--- config.mk ---
export PLATFORM = ihp-sg13g2
export DESIGN_NAME = writeback_ctrl_flat
export DESIGN_NICKNAME = d
export VERILOG_FILES = /design/src/rtl/writeback_ctrl_if.sv /design/src/rtl/writeback_ctrl.sv /design/src/flat_wrapper.sv
export SDC_FILE = /design/constraint.sdc
export NUM_CORES = 1
export LEC_CHECK = 0
export ABC_AREA = 1
export BUFFER_PORTS_ARGS = -buffer_cell sg13g2_buf_2
export CAP_MARGIN = 0
export CORE_ASPECT_RATIO = 1.25
export CORE_MARGIN = 25
export CORE_UTILIZATION = 50
export DETAILED_ROUTE_END_ITERATION = 6
export PLACE_DENSITY = 0.76
export SLEW_MARGIN = 20
export SYNTH_ARGS = -nofsm -noshare
export SYNTH_HDL_FRONTEND = slang
export SYNTH_SLANG_ARGS = --single-unit
export TNS_END_PERCENT = 50
--- constraint.sdc ---
create_clock -name Clk -period 1.2 [get_ports Clk]
set_input_delay 0.12 -clock Clk [delete_from_list [all_inputs] [get_ports Clk]]
set_output_delay 0.12 -clock Clk [all_outputs]
set_load 0.02 [all_outputs]
--- src/rtl/writeback_ctrl_if.sv ---
// Writeback bus bundle: ALU result, load-result handshake, reservation port,
// register-bank write port and pending scoreboard.
interface writeback_ctrl_if;
   logic        AluValid;
   logic [4:0]  AluAddr;
   logic [63:0] AluData;
   logic        MemValid;
   logic [4:0]  MemAddr;
   logic [63:0] MemData;
   logic        MemReady;
   logic        Reserve;
   logic [4:0]  ReserveAddr;
   logic        w;
   logic [4:0]  AddrC;
   logic [63:0] DataC;
   logic [31:0] Pending;

   modport master (
      output AluValid, AluAddr, AluData, MemValid, MemAddr, MemData,
             Reserve, ReserveAddr,
      input  MemReady, w, AddrC, DataC, Pending
   );

   modport slave (
      input  AluValid, AluAddr, AluData, MemValid, MemAddr, MemData,
             Reserve, ReserveAddr,
      output MemReady, w, AddrC, DataC, Pending
   );
endinterface

--- src/rtl/writeback_ctrl.sv ---
// Register-bank writeback arbiter: ALU results win over a small load FIFO;
// the chosen result is registered onto the write port and clears its pending bit.
module writeback_ctrl #(
   parameter int DEPTH = 2
) (
   input logic           Clk,
   input logic           Reset_n,
   writeback_ctrl_if.slave wb
);
   localparam int PW = (DEPTH > 1) ? $clog2(DEPTH) : 1;
   localparam int CW = $clog2(DEPTH + 1);

   logic [PW-1:0] rd_ptr_q, rd_ptr_d, wr_ptr_q, wr_ptr_d;
   logic [CW-1:0] count_q, count_d;
   logic [4:0]    fifo_addr_q [DEPTH];
   logic [63:0]   fifo_data_q [DEPTH];
   logic          w_q, w_d;
   logic [4:0]    addr_q, addr_d;
   logic [63:0]   data_q, data_d;
   logic [31:0]   pending_q, pending_d;

   logic          push, pop, fifo_ne, sel_vld;
   logic [4:0]    sel_addr;
   logic [63:0]   sel_data;
   logic [31:0]   clr_mask, set_mask;

   assign wb.MemReady = (count_q < CW'(DEPTH));
   assign wb.w        = w_q;
   assign wb.AddrC    = addr_q;
   assign wb.DataC    = data_q;
   assign wb.Pending  = pending_q;

   always_comb begin
      fifo_ne  = (count_q != '0);
      push     = wb.MemValid && wb.MemReady;
      pop      = !wb.AluValid && fifo_ne;
      sel_vld  = wb.AluValid || fifo_ne;
      sel_addr = wb.AluValid ? wb.AluAddr : fifo_addr_q[rd_ptr_q];
      sel_data = wb.AluValid ? wb.AluData : fifo_data_q[rd_ptr_q];

      // Power-of-two depth: pointers wrap by plain overflow
      rd_ptr_d = pop  ? rd_ptr_q + 1'b1 : rd_ptr_q;
      wr_ptr_d = push ? wr_ptr_q + 1'b1 : wr_ptr_q;
      count_d  = count_q;
      if (push && !pop)      count_d = count_q + 1'b1;
      else if (pop && !push) count_d = count_q - 1'b1;

      // r31 is a sink: consumed but never written
      w_d    = sel_vld && (sel_addr != 5'd31);
      addr_d = w_d ? sel_addr : addr_q;
      data_d = w_d ? sel_data : data_q;

      clr_mask  = sel_vld ? (32'd1 << sel_addr) : 32'd0;
      set_mask  = (wb.Reserve && wb.ReserveAddr != 5'd31) ? (32'd1 << wb.ReserveAddr) : 32'd0;
      pending_d = ((pending_q & ~clr_mask) | set_mask) & 32'h7FFF_FFFF;
   end

   always_ff @(posedge Clk or negedge Reset_n) begin
      if (!Reset_n) begin
         rd_ptr_q  <= '0;
         wr_ptr_q  <= '0;
         count_q   <= '0;
         w_q       <= 1'b0;
         addr_q    <= '0;
         data_q    <= '0;
         pending_q <= '0;
      end else begin
         rd_ptr_q  <= rd_ptr_d;
         wr_ptr_q  <= wr_ptr_d;
         count_q   <= count_d;
         w_q       <= w_d;
         addr_q    <= addr_d;
         data_q    <= data_d;
         pending_q <= pending_d;
      end
   end

   // Payload storage needs no reset; count gates every read
   always_ff @(posedge Clk) begin
      if (push) begin
         fifo_addr_q[wr_ptr_q] <= wb.MemAddr;
         fifo_data_q[wr_ptr_q] <= wb.MemData;
      end
   end
endmodule

--- src/flat_wrapper.sv ---
// flat-port wrapper written by rule: the top's interface ports become plain ports
module writeback_ctrl_flat 
#(
   parameter int DEPTH = 2
)
  (Clk, Reset_n, wb_AluValid, wb_AluAddr, wb_AluData, wb_MemValid, wb_MemAddr, wb_MemData, wb_Reserve, wb_ReserveAddr, wb_MemReady, wb_w, wb_AddrC, wb_DataC, wb_Pending);
  writeback_ctrl_if wb_i ();
  input logic Clk;
  input logic Reset_n;
  input wire logic [$bits(wb_i.AluValid)-1:0] wb_AluValid;
  input wire logic [$bits(wb_i.AluAddr)-1:0] wb_AluAddr;
  input wire logic [$bits(wb_i.AluData)-1:0] wb_AluData;
  input wire logic [$bits(wb_i.MemValid)-1:0] wb_MemValid;
  input wire logic [$bits(wb_i.MemAddr)-1:0] wb_MemAddr;
  input wire logic [$bits(wb_i.MemData)-1:0] wb_MemData;
  input wire logic [$bits(wb_i.Reserve)-1:0] wb_Reserve;
  input wire logic [$bits(wb_i.ReserveAddr)-1:0] wb_ReserveAddr;
  output wire logic [$bits(wb_i.MemReady)-1:0] wb_MemReady;
  output wire logic [$bits(wb_i.w)-1:0] wb_w;
  output wire logic [$bits(wb_i.AddrC)-1:0] wb_AddrC;
  output wire logic [$bits(wb_i.DataC)-1:0] wb_DataC;
  output wire logic [$bits(wb_i.Pending)-1:0] wb_Pending;
  assign wb_i.AluValid = wb_AluValid;
  assign wb_i.AluAddr = wb_AluAddr;
  assign wb_i.AluData = wb_AluData;
  assign wb_i.MemValid = wb_MemValid;
  assign wb_i.MemAddr = wb_MemAddr;
  assign wb_i.MemData = wb_MemData;
  assign wb_i.Reserve = wb_Reserve;
  assign wb_i.ReserveAddr = wb_ReserveAddr;
  assign wb_MemReady = wb_i.MemReady;
  assign wb_w = wb_i.w;
  assign wb_AddrC = wb_i.AddrC;
  assign wb_DataC = wb_i.DataC;
  assign wb_Pending = wb_i.Pending;
  writeback_ctrl #(.DEPTH(DEPTH)) u_core (.Clk(Clk), .Reset_n(Reset_n), .wb(wb_i));
endmodule
==> results of run 1 <==
==> sequential cells by signal, indices dropped and copies added (netlist names) <==
| signal | cells |
|---|---|
| u_core.wr_ptr_q | 1 |
| u_core.rd_ptr_q | 1 |
| u_core.fifo_data_q | 128 |
| u_core.wb.AddrC | 5 |
| u_core.fifo_addr_q | 10 |
| u_core.wb.DataC | 64 |
| u_core.count_q | 2 |
| u_core.wb.Pending | 31 |
| u_core.wb.w | 1 |
==> final timing paths <==
kind / from / end / slack [ns] / cells past startpoint
setup / recovery: u_core.rd_ptr_q / u_core.wb.DataC[43] / -0.04 / 12
hold reg to reg: u_core.wb.Pending[18] / u_core.wb.Pending[18] / 0.28 / 2
hold / removal: wb_MemData[37] / u_core.fifo_data_q[0][37] / 0.02 / 3
setup reg to reg: u_core.rd_ptr_q / u_core.wb.DataC[43] / -0.04 / 12
max in group asynchronous: Reset_n / u_core.wb.DataC[12] / 0.64 / 3
min in group asynchronous: Reset_n / u_core.wb.DataC[41] / 0.19 / 2
==> per-stage QoR <==
| step | std cells | setup WS [ns] | hold WS [ns] | power [mW] | utilization |
|---|---|---|---|---|---|
| after CTS | 1933 | -0.0241 | 0.000870 | 34.8 | 0.668 |
| after detailed placement | 1865 | -0.191 | 0.279 | 27.7 | 0.615 |
| final | 1943 | -0.0366 | 0.0246 | 35.0 | 0.679 |
| after global routing | 1943 | -0.123 | 0.000636 | 36.8 | 0.679 |
| after floorplan | 1494 | 0.105 | 0.217 | 23.5 | - |
| after global placement | 1864 | -0.138 | 0.275 | 27.4 | 0.615 |
==> power by group through the flow <==
stage	Combinational (mW)	Sequential (mW)	Clock (mW)
after floorplan	5.21	18.2	0
after global placement	9.72	17.7	0
after detailed placement	9.98	17.7	0
after CTS	10.2	17.7	6.94
after global routing	11.6	18.0	7.21
final	10.4	17.7	6.87
==> what timing repair did <==
item                                    CTS  global route
setup buffers                             4             7
gates resized for setup                  12            46
endpoints found under the setup margin   79           114
hold buffers                             22             3
endpoints found under the hold margin    32             3
pin swaps                                 3            27
==> final cells by class <==
| cell class | count | area [sq um] |
|---|---|---|
| tie cells | 139 | 1010 |
| inverters | 86 | 488 |
| multi-input cells | 923 | 7820 |
| repair buffers | 510 | 5310 |
| flip-flops and latches | 243 | 11900 |
| fillers | 2026 | 13300 |
| clock buffers | 42 | 1710 |
==> layout by cell type, fill, tap and decap left out, types with 9 or more instances in the layout <==
| cell type | instances |
|---|---|
| a21oi_1 | 67 |
| nand3_1 | 186 |
| dfrbpq_1 | 242 |
| buf_4 | 19 |
| buf_1 | 138 |
| dlygate4sd3_1 | 25 |
| buf_2 | 294 |
| nand2_1 | 282 |
| nand2_2 | 11 |
| buf_8 | 36 |
| nor2_1 | 69 |
| buf_16 | 40 |
| nand2b_1 | 67 |
| o21ai_1 | 212 |
| inv_1 | 83 |
| nor3_1 | 9 |
| tiehi | 138 |
==> cell families after synthesis <==
logic type,Yosys count,share of synthesized area
AO/OA/AOI/OAI,283,0.121
XOR/XNOR,4,0.00274
buffers and inverters,189,0.0724
flip-flops,243,0.561
other,2,0.000684
AND/OR/NAND/NOR,636,0.242
==> worst register-to-register path: stages, from the launching register on <==
cell and delay (ns):
dfrbpq_2 0.23, inv_8 0.05, nand2_2 0.04, nand3_1 0.06, nand2_2 0.07, nor2_2 0.07, buf_1 0.07, nand4_1 0.10
buf_4 0.13, buf_4 0.11, buf_8 0.09, nand3_1 0.04, nand2_1 0.06
==> per-layer routing <==
metal	track usage	wire [um]	vias up
Metal5	0	0	-
Metal4	0.00584	1670	0
Metal3	0.152	21500	210
Metal2	0.243	26400	4767
Metal1	-	-	5695
==> out/metrics.yaml, run 1 <==
status:
  status: "finished, violations left"
  violations: "setup timing"
finish:
  syn_to_final_growth_pct: 33.1
  antenna_cells: 0
  fin_area_sq_um: 28200
  final_net_count: 2091
  drive_above_1_share: 0.214
global_route:
  grt_pass1_wl_um: 74000
  antenna_found_initial: 0
  grt_usage: 0.0974
  grt_pass1_vias: 11000
  grt_max_degree: 9
  grt_overflow: 0
timing:
  relSlewSlack: 0.855
  fin_skew_ns: 0.00632
  drv_fanout: 0
  rsz0062_at_grt: "yes"
  min_period_over_period: 1.03
  tns_ns: -0.668
  tightest_slew_ns: 0.363
  fin_ws_ns: -0.0366
  final-max-slew-violation-count: 0
  layout_min_cycle_time_ns: 1.24
  hold_viol_final: 0
  setup_viol: 48
  max_freq_mhz: 809
placed_design:
  hpwl_um: 39700
  gp_congestion: 0.573
  postPlaceCellArea_sq_um: 25600
  port_buffers: 249
clock_tree:
  cts.sinks: 243
  clockBufferDepth: 3
  cts_tree: "done"
  cts.reportedPaths.clkPinSlew_ns: 0.02
  clkLatencyLatePin_ns: 0.29
  numCtsBuffers: 40
  htree_num_levels: 3
  clockRootBuffer: "buf_8"
power:
  ir_worst_vdd_uv: 26900
  p_seq_frac: 0.506
  swShare: 0.275
  p_leak_nw: 1040
  p_per_area_nw_per_um2: 1240
  p_switching_mw: 9.63
  p_int_mw: 25.4
  combPwrFrac: 0.298
  power_frac_clock: 0.196
drt:
  drt_iter0_drc: 485
  drcViolationCount: 0
  drt_wl_total_um: 49500
  num_vias: 10700
  wl_per_cell_um: 25.5
  via_per_inst: 5.49
  antenna_left: 0
  dr.pass1.iters: 4
die:
  fp.dieH_um: 280
  start_util: 0.510
  chipWidth_um: 234
  tap_cells: 0
  core_sq_um: 41600
  ios: 251
  rows: 60
  dieArea_sq_um: 65700
setup_path:
  end_kind: "register"
  crit_required_ns: 1.37
  max_stage_delay_ns: 0.23
  start_kind: "register"
  cp.arrival_ns: 1.41
  path_max_fanout: 8
  path_delay_family: "simple AND/OR/NAND/NOR gates"
  path_buf_inv: 5
  critical_path_class: "reg -> reg"
  crit_slowest_cell: "dfrbpq_2"
  crit_path_cell_trace: "inv_8, nand2_2, nand3_1, nand2_2, nor2_2, buf_1, nand4_1, buf_4, buf_4, buf_8, nand3_1, nand2_1"
hold_path:
  hp-class: "in -> reg"
synth:
  yosys-top-cells-count: "288 x nand2_1, 243 x dfrbpq_1, 212 x o21ai_1"
  syn-mean-instance-area_sq_um: 15.6
  yosysTopAreaCellShare: 0.561
  netlist_instances: 1357
  synthDistinctLibCells: 27
  ys_top_cells_by_area: "dfrbpq_1 56%, nand2_1 9.8%, o21ai_1 9.1%"
  synth-seq-cells: 243
  yosysMostFrequentCell: "nand2_1"
  synth_area_sq_um: 21200
  synth_ff_type: "dfrbpq_1"
  ys_warn_count: 1
  yosysTopAreaCell: "dfrbpq_1"
  synth-seq-area-share: 0.561
flow_run:
  cap_violations: 0
Power figures use the tool's default switching activity.
==> run 2, diff against run 1 <==
--- a/config.mk
+++ b/config.mk
@@ -10,9 +10,10 @@
 export CAP_MARGIN = 0
 export CORE_ASPECT_RATIO = 1.25
 export CORE_MARGIN = 25
-export CORE_UTILIZATION = 50
+export CORE_UTILIZATION = 55
 export DETAILED_ROUTE_END_ITERATION = 6
-export PLACE_DENSITY = 0.76
+export GPL_TIMING_DRIVEN = 0
+export PLACE_DENSITY = 0.82
 export SLEW_MARGIN = 20
 export SYNTH_ARGS = -nofsm -noshare
 export SYNTH_HDL_FRONTEND = slang
==> run 2 against run 1 <==
The flow still finishes with violations (setup timing). Non-clock buffer count shrank 19. Largest power group unchanged. Global-route usage grew 2.6 points. Largest cell class unchanged. Worst hold slack lost 0.0028 ns. Design area grew 1.3%.
==> out/metrics.yaml, run 2 (synthesis gave the netlist of run 1 again) <==
status:
  status: "finished, violations left"
  violations: "setup timing"
clock_tree:
  cts.reportedPaths.clkPinSlew_ns: 0.02  # about the same
  cts.sinks: 243  # unchanged
  htree_num_levels: 3  # unchanged
  numCtsBuffers: 40  # unchanged
  cts_tree: "done"
  clockRootBuffer: "buf_8"
  clockBufferDepth: 3  # unchanged
  clkLatencyLatePin_ns: 0.29  # about the same
power:
  power_frac_clock: 0.191  # -0.005
  p_int_mw: 25.9  # +2.1%
  p_seq_frac: 0.486  # -0.020
  p_switching_mw: 10.5  # +8.6%
  combPwrFrac: 0.323  # +0.025
  p_leak_nw: 800  # -23%
  swShare: 0.288  # +0.0124
  finalPower_mw: 36.3  # +3.9%
  p_per_area_nw_per_um2: 1270  # +2.5%
  ir_worst_vdd_uv: 17300  # -36%
finish:
  final_common_cell: "buf_2"
  nFillCells: 1660  # -18%
  mostFrequentLayoutCells: "299 x buf_2, 277 x nand2_1, 242 x dfrbpq_1"
  final_net_count: 2072  # -0.91%
  syn_to_final_growth_pct: 34.8
  regMostFlops: "u_core.fifo_data_q"
  multi_input_area_sq_um: 7850  # +0.39%
  antenna_cells: 0  # unchanged
  largest_reg_flops: 128  # unchanged
  seq_area_sq_um: 11900  # unchanged
  drive_above_1_share: 0.240  # +0.0260
drt:
  drt_iter0_drc: 969  # +100%
  wl_per_cell_um: 30.8  # +21%
  dr.pass1.iters: 5  # +1
  drcViolationCount: 0  # unchanged
  num_vias: 11700  # +9.8%
  via_per_inst: 6.09  # +11%
  antenna_left: 0  # unchanged
  drt_wl_total_um: 59300  # +20%
die:
  chipWidth_um: 226  # -3.7%
  core_sq_um: 37700  # -9.2%
  ios: 251  # unchanged
  dieArea_sq_um: 60800  # -7.3%
  tap_cells: 0  # unchanged
  fp.dieH_um: 270  # -3.8%
  rows: 57  # -5.0%
  start_util: 0.562  # +0.0519
timing:
  rsz0062_at_grt: "yes"
  max_freq_mhz: 728  # -10%
  setup_viol: 98  # +100%
  relSlewSlack: 0.854  # -0.00128
  tightest_slew_ns: 0.366  # +0.00322 ns
  min_period_over_period: 1.14  # +0.114
  hold_viol_final: 0  # unchanged
  final-max-slew-violation-count: 0  # unchanged
  holdWs_ns: 0.0217  # -0.00285 ns
  layout_min_cycle_time_ns: 1.37  # +0.137 ns
  fin_ws_ns: -0.174  # -0.137 ns
  drv_fanout: 0  # unchanged
  fin_skew_ns: 0.00521  # -0.00111 ns
global_route:
  grt_pass1_vias: 11200  # +1.6%
  grt.busiest_layer: "Metal2"
  antenna_found_initial: 0  # unchanged
  grt_pass1_wl_um: 84600  # +14%
  use_metal2: 0.328  # +0.0848
  grt_overflow: 0  # unchanged
  grt_use_metal4: 0.00803  # +0.00220
  grt_usage: 0.124  # +0.0262
  grtUsagemetal3: 0.176  # +0.0247
  grt_max_degree: 9  # unchanged
setup_path:
  cp.arrival_ns: 1.54  # +0.13 ns
  critical_path_class: "reg -> reg"
  crit_required_ns: 1.37  # about the same
  path_max_fanout: 8  # unchanged
  end_kind: "register"
  reg2reg_slack_ns: -0.17  # -0.14 ns
  start_kind: "register"
hold_path:
  hp-class: "in -> reg"
placed_design:
  hpwl_um: 45300  # +14%
  dpl_worst_slack_ns: -0.706  # -0.515 ns
  gp_congestion: 0.573  # -0.16%
  port_buffers: 247  # -0.80%
flow_run:
  cap_violations: 0  # unchanged
==> run 2: final timing paths <==
check	from	endpoint	depth (start not counted)
setup / recovery	u_core.rd_ptr_q	u_core.wb.DataC[27]	13
hold / removal	wb_MemAddr[0]	u_core.fifo_addr_q[0][0]	3
setup reg to reg	u_core.rd_ptr_q	u_core.wb.DataC[27]	13
hold reg to reg	u_core.fifo_data_q[0][18]	u_core.fifo_data_q[0][18]	2
max in group asynchronous	Reset_n	u_core.wb.DataC[60]	5
min in group asynchronous	Reset_n	u_core.wb.w	2
==> run 2: cell type report <==
type | instances | share of cell area
Clock buffer | 42 | 0.0597
Buffer | 101 | 0.0441
Tie cell | 139 | 0.0353
Timing Repair Buffer | 390 | 0.152
Multi-Input combinational cell | 923 | 0.274
Sequential cell | 243 | 0.416
Inverter | 86 | 0.0178
==> run 2: metrics by stage <==
step | util | instances | setup TNS, ns | area [sq um]
finish | 0.758 | 1924 | -10.02 | 28600
global route | 0.758 | 1924 | -17.04 | 28600
CTS | 0.748 | 1918 | -5.55 | 28200
detailed placement | 0.669 | 1853 | -67.10 | 25300
global placement | 0.648 | 1741 | -53.68 | 24500
floorplan | - | 1494 | 0 | 22200
==> run 2: worst max-delay path: stages (launching register included) <==
cell	delay, ns
dfrbpq_2	0.23
inv_8	0.05
nand2_2	0.04
nand3_1	0.04
and2_1	0.11
buf_8	0.08
nand4_1	0.15
buf_4	0.14
buf_8	0.08
buf_16	0.07
buf_16	0.07
buf_16	0.07
nand3_1	0.04
nand2_1	0.06
==> run 2: timing repair <==
item	4_1_cts	5_1_grt
setup endpoints to repair	195	187
cloned	0	0
resized for setup	167	51
setup buffers	22	7
pin swaps	39	13
hold buffers	3	1
endpoints found under the hold margin	3	1
==> run 2: routing by layer <==
layer   vias to the layer above  share of wire  wire length (um)
Metal5                        -        0.00046                27
Metal4                        4          0.080              4770
Metal3                      551           0.40             23900
Metal2                     5490           0.52             30600
Metal1                     5678              -                 -
==> run 2: power groups by stage <==
| stage | Clock [mW] | Combinational, mW | Sequential, mW |
|---|---|---|---|
| after floorplan | 0 | 5.21 | 18.2 |
| after global placement | 0 | 9.33 | 17.5 |
| after detailed placement | 0 | 10.2 | 17.6 |
| after CTS | 6.91 | 11.3 | 17.6 |
| after global routing | 7.21 | 12.7 | 17.9 |
| final | 6.93 | 11.8 | 17.7 |
==> run 3, diff against run 2 <==
==> constraint.sdc (replaced) <==
create_clock -name Clk -period 1.7 [get_ports Clk]
set_input_delay 0.17 -clock Clk [delete_from_list [all_inputs] [get_ports Clk]]
set_output_delay 0.17 -clock Clk [all_outputs]
set_load 0.02 [all_outputs]
==> run 3 against run 2 <==
The flow now finishes without violations. Design area down 5.7%. Utilization down 4.3 points. Clock power down 30%. Fmax down 15%. Critical endpoint is now u_core.wb.DataC[26]. Highest routed layer unchanged.
==> out/metrics.yaml, run 3 (synthesis gave the netlist of run 1 again) <==
global_route:
  antenna_found_initial: 0  # unchanged
  grt_usage: 0.121  # -0.00302
  grt_pass1_vias: 11000  # -1.4%
  grt_max_degree: 9  # unchanged
  grt_overflow: 0  # unchanged
  grt_pass1_wl_um: 82600  # -2.4%
placed_design:
  dpl_worst_slack_ns: -0.256  # +0.450 ns
  gp_congestion: 0.573  # unchanged
  hpwl_um: 45300  # unchanged
  postPlaceCellArea_sq_um: 25300  # unchanged
  port_buffers: 247  # unchanged
timing:
  drv_fanout: 0  # unchanged
  relSlewSlack: 0.868  # +0.0144
  min_period_over_period: 0.949  # -0.196
  setup_viol: 0  # -100%
  tightest_slew_ns: 0.330  # -0.0362 ns
  final-max-slew-violation-count: 0  # unchanged
  rsz0062_at_grt: "no"
  fin_ws_ns: 0.0869  # +0.261 ns
  layout_min_cycle_time_ns: 1.61  # +0.239 ns
  fin_skew_ns: 0.00764  # +0.00243 ns
  hold_viol_final: 0  # unchanged
  max_freq_mhz: 620  # -15%
setup_path:
  max_stage_delay_ns: 0.19  # -0.04 ns
  path_buf_inv: 8  # +1
  path_delay_family: "buffers and inverters"
  start_kind: "register"
  cp.depth: 14  # +1
  end_kind: "register"
  crit_path_cell_trace: "buf_8, inv_8, nand2_1, nand3_1, and2_1, buf_4, nand4_1, buf_4, buf_8, buf_2, buf_8, buf_2, nand3_1, nand2_1"
  crit_slowest_cell: "dfrbpq_1"
  critical_path_class: "reg -> reg"
  r2r_cells: 14  # +1
  cp.arrival_ns: 1.78  # +0.24 ns
  crit_top_cell: "buf_8"
  path_max_fanout: 8  # unchanged
  crit_required_ns: 1.87  # +0.50 ns
finish:
  fin_area_sq_um: 27000  # -5.7%
  final_net_count: 2043  # -1.4%
  fin_util: 0.715  # -0.0428
  regMostFlops: "u_core.fifo_data_q"
  final_common_cell: "nand2_1"
  mostFrequentLayoutCells: "288 x nand2_1, 286 x buf_2, 243 x dfrbpq_1"
  largest_reg_flops: 128  # unchanged
  antenna_cells: 0  # unchanged
  syn_to_final_growth_pct: 27.2
  drive_above_1_share: 0.188  # -0.0517
die:
  rows: 57  # unchanged
  start_util: 0.562  # unchanged
  ios: 251  # unchanged
  fp.dieH_um: 270  # unchanged
  tap_cells: 0  # unchanged
  dieArea_sq_um: 60800  # unchanged
  chipWidth_um: 226  # unchanged
  core_sq_um: 37700  # unchanged
clock_tree:
  cts.reportedPaths.clkPinSlew_ns: 0.03  # about the same
  cts_hold_buf: 0  # -3
  cts_tree: "done"
  clockRootBuffer: "buf_8"
  cts.sinks: 243  # unchanged
  clockBufferDepth: 3  # unchanged
  clkLatencyLatePin_ns: 0.29  # about the same
  htree_num_levels: 3  # unchanged
  numCtsBuffers: 40  # unchanged
hold_path:
  hp-class: "in -> reg"
  whs_path_depth: 3  # unchanged
drt:
  wl_per_cell_um: 30.0  # -2.5%
  via_per_inst: 6.00  # -1.5%
  drt_wl_total_um: 56900  # -4.0%
  num_vias: 11400  # -3.0%
  drt_iter0_drc: 987  # +1.9%
  dr.pass1.iters: 5  # unchanged
  drcViolationCount: 0  # unchanged
  antenna_left: 0  # unchanged
status:
  status: "finished clean"
power:
  p_per_area_nw_per_um2: 910  # -28%
  p_leak_nw: 847  # +5.8%
  ir_worst_vdd_uv: 12300  # -29%
flow_run:
  cap_violations: 0  # unchanged
-- run 3: path summary, 6_finish.rpt --
kind / slack, ns / to / from
max reg2reg: 0.09 / u_core.wb.DataC[26] / u_core.rd_ptr_q
max in group asynchronous: 0.53 / u_core.wb.DataC[60] / Reset_n
max: 0.09 / u_core.wb.DataC[26] / u_core.rd_ptr_q
min reg2reg: 0.28 / u_core.fifo_data_q[0][18] / u_core.fifo_data_q[0][18]
min: 0.07 / u_core.fifo_data_q[1][5] / wb_MemData[5]
min in group asynchronous: 0.30 / u_core.wb.DataC[18] / Reset_n
-- run 3: area by class of cell --
class | count | area [sq um]
sequential | 243 | 11900
fill | 1826 | 10800
multi-input combinational | 923 | 7770
timing repair buffer | 359 | 3060
clock buffer | 42 | 1710
buffer | 103 | 1050
tie | 139 | 1010
inverter | 86 | 488
-- run 3: tightest hold or removal path, delay by kind of cell --
kind,cells,cell delay (ns)
buffers and inverters,2,0.10
AOI/OAI and AO/OA,1,0.06
-- run 3: metal layers --
metal / GRT usage / up-vias / wire length (um)
Metal5: 0 / - / 6
Metal4: 0.00696 / 2 / 4280
Metal3: 0.174 / 491 / 23400
Metal2: 0.317 / 5276 / 29200
Metal1: - / 5601 / -
-- run 3: power by group --
| group | switching [mW] | total, mW | internal [mW] |
|---|---|---|---|
| logic | 4.50 | 7.27 | 2.77 |
| registers | 0.921 | 12.4 | 11.5 |
| clock network | 1.68 | 4.88 | 3.20 |
-- run 3: metrics by stage --
step / hold WS (ns) / power [mW] / instances / TNS [ns]
2_1_floorplan: 0.266 / 16.6 / 1494 / 0
3_3_place_gp: 0.274 / 18.9 / 1741 / -4.80
3_5_place_dp: 0.278 / 19.6 / 1853 / -6.60
4_1_cts: 0.0483 / 24.5 / 1895 / 0
5_1_grt: 0.0498 / 25.7 / 1895 / 0
6_report: 0.0719 / 24.6 / 1895 / 0
-- run 3: repair_timing --
item                       CTS  global route
gates resized for setup      2             4
setup endpoints to repair    9            10
setup buffers                0             0
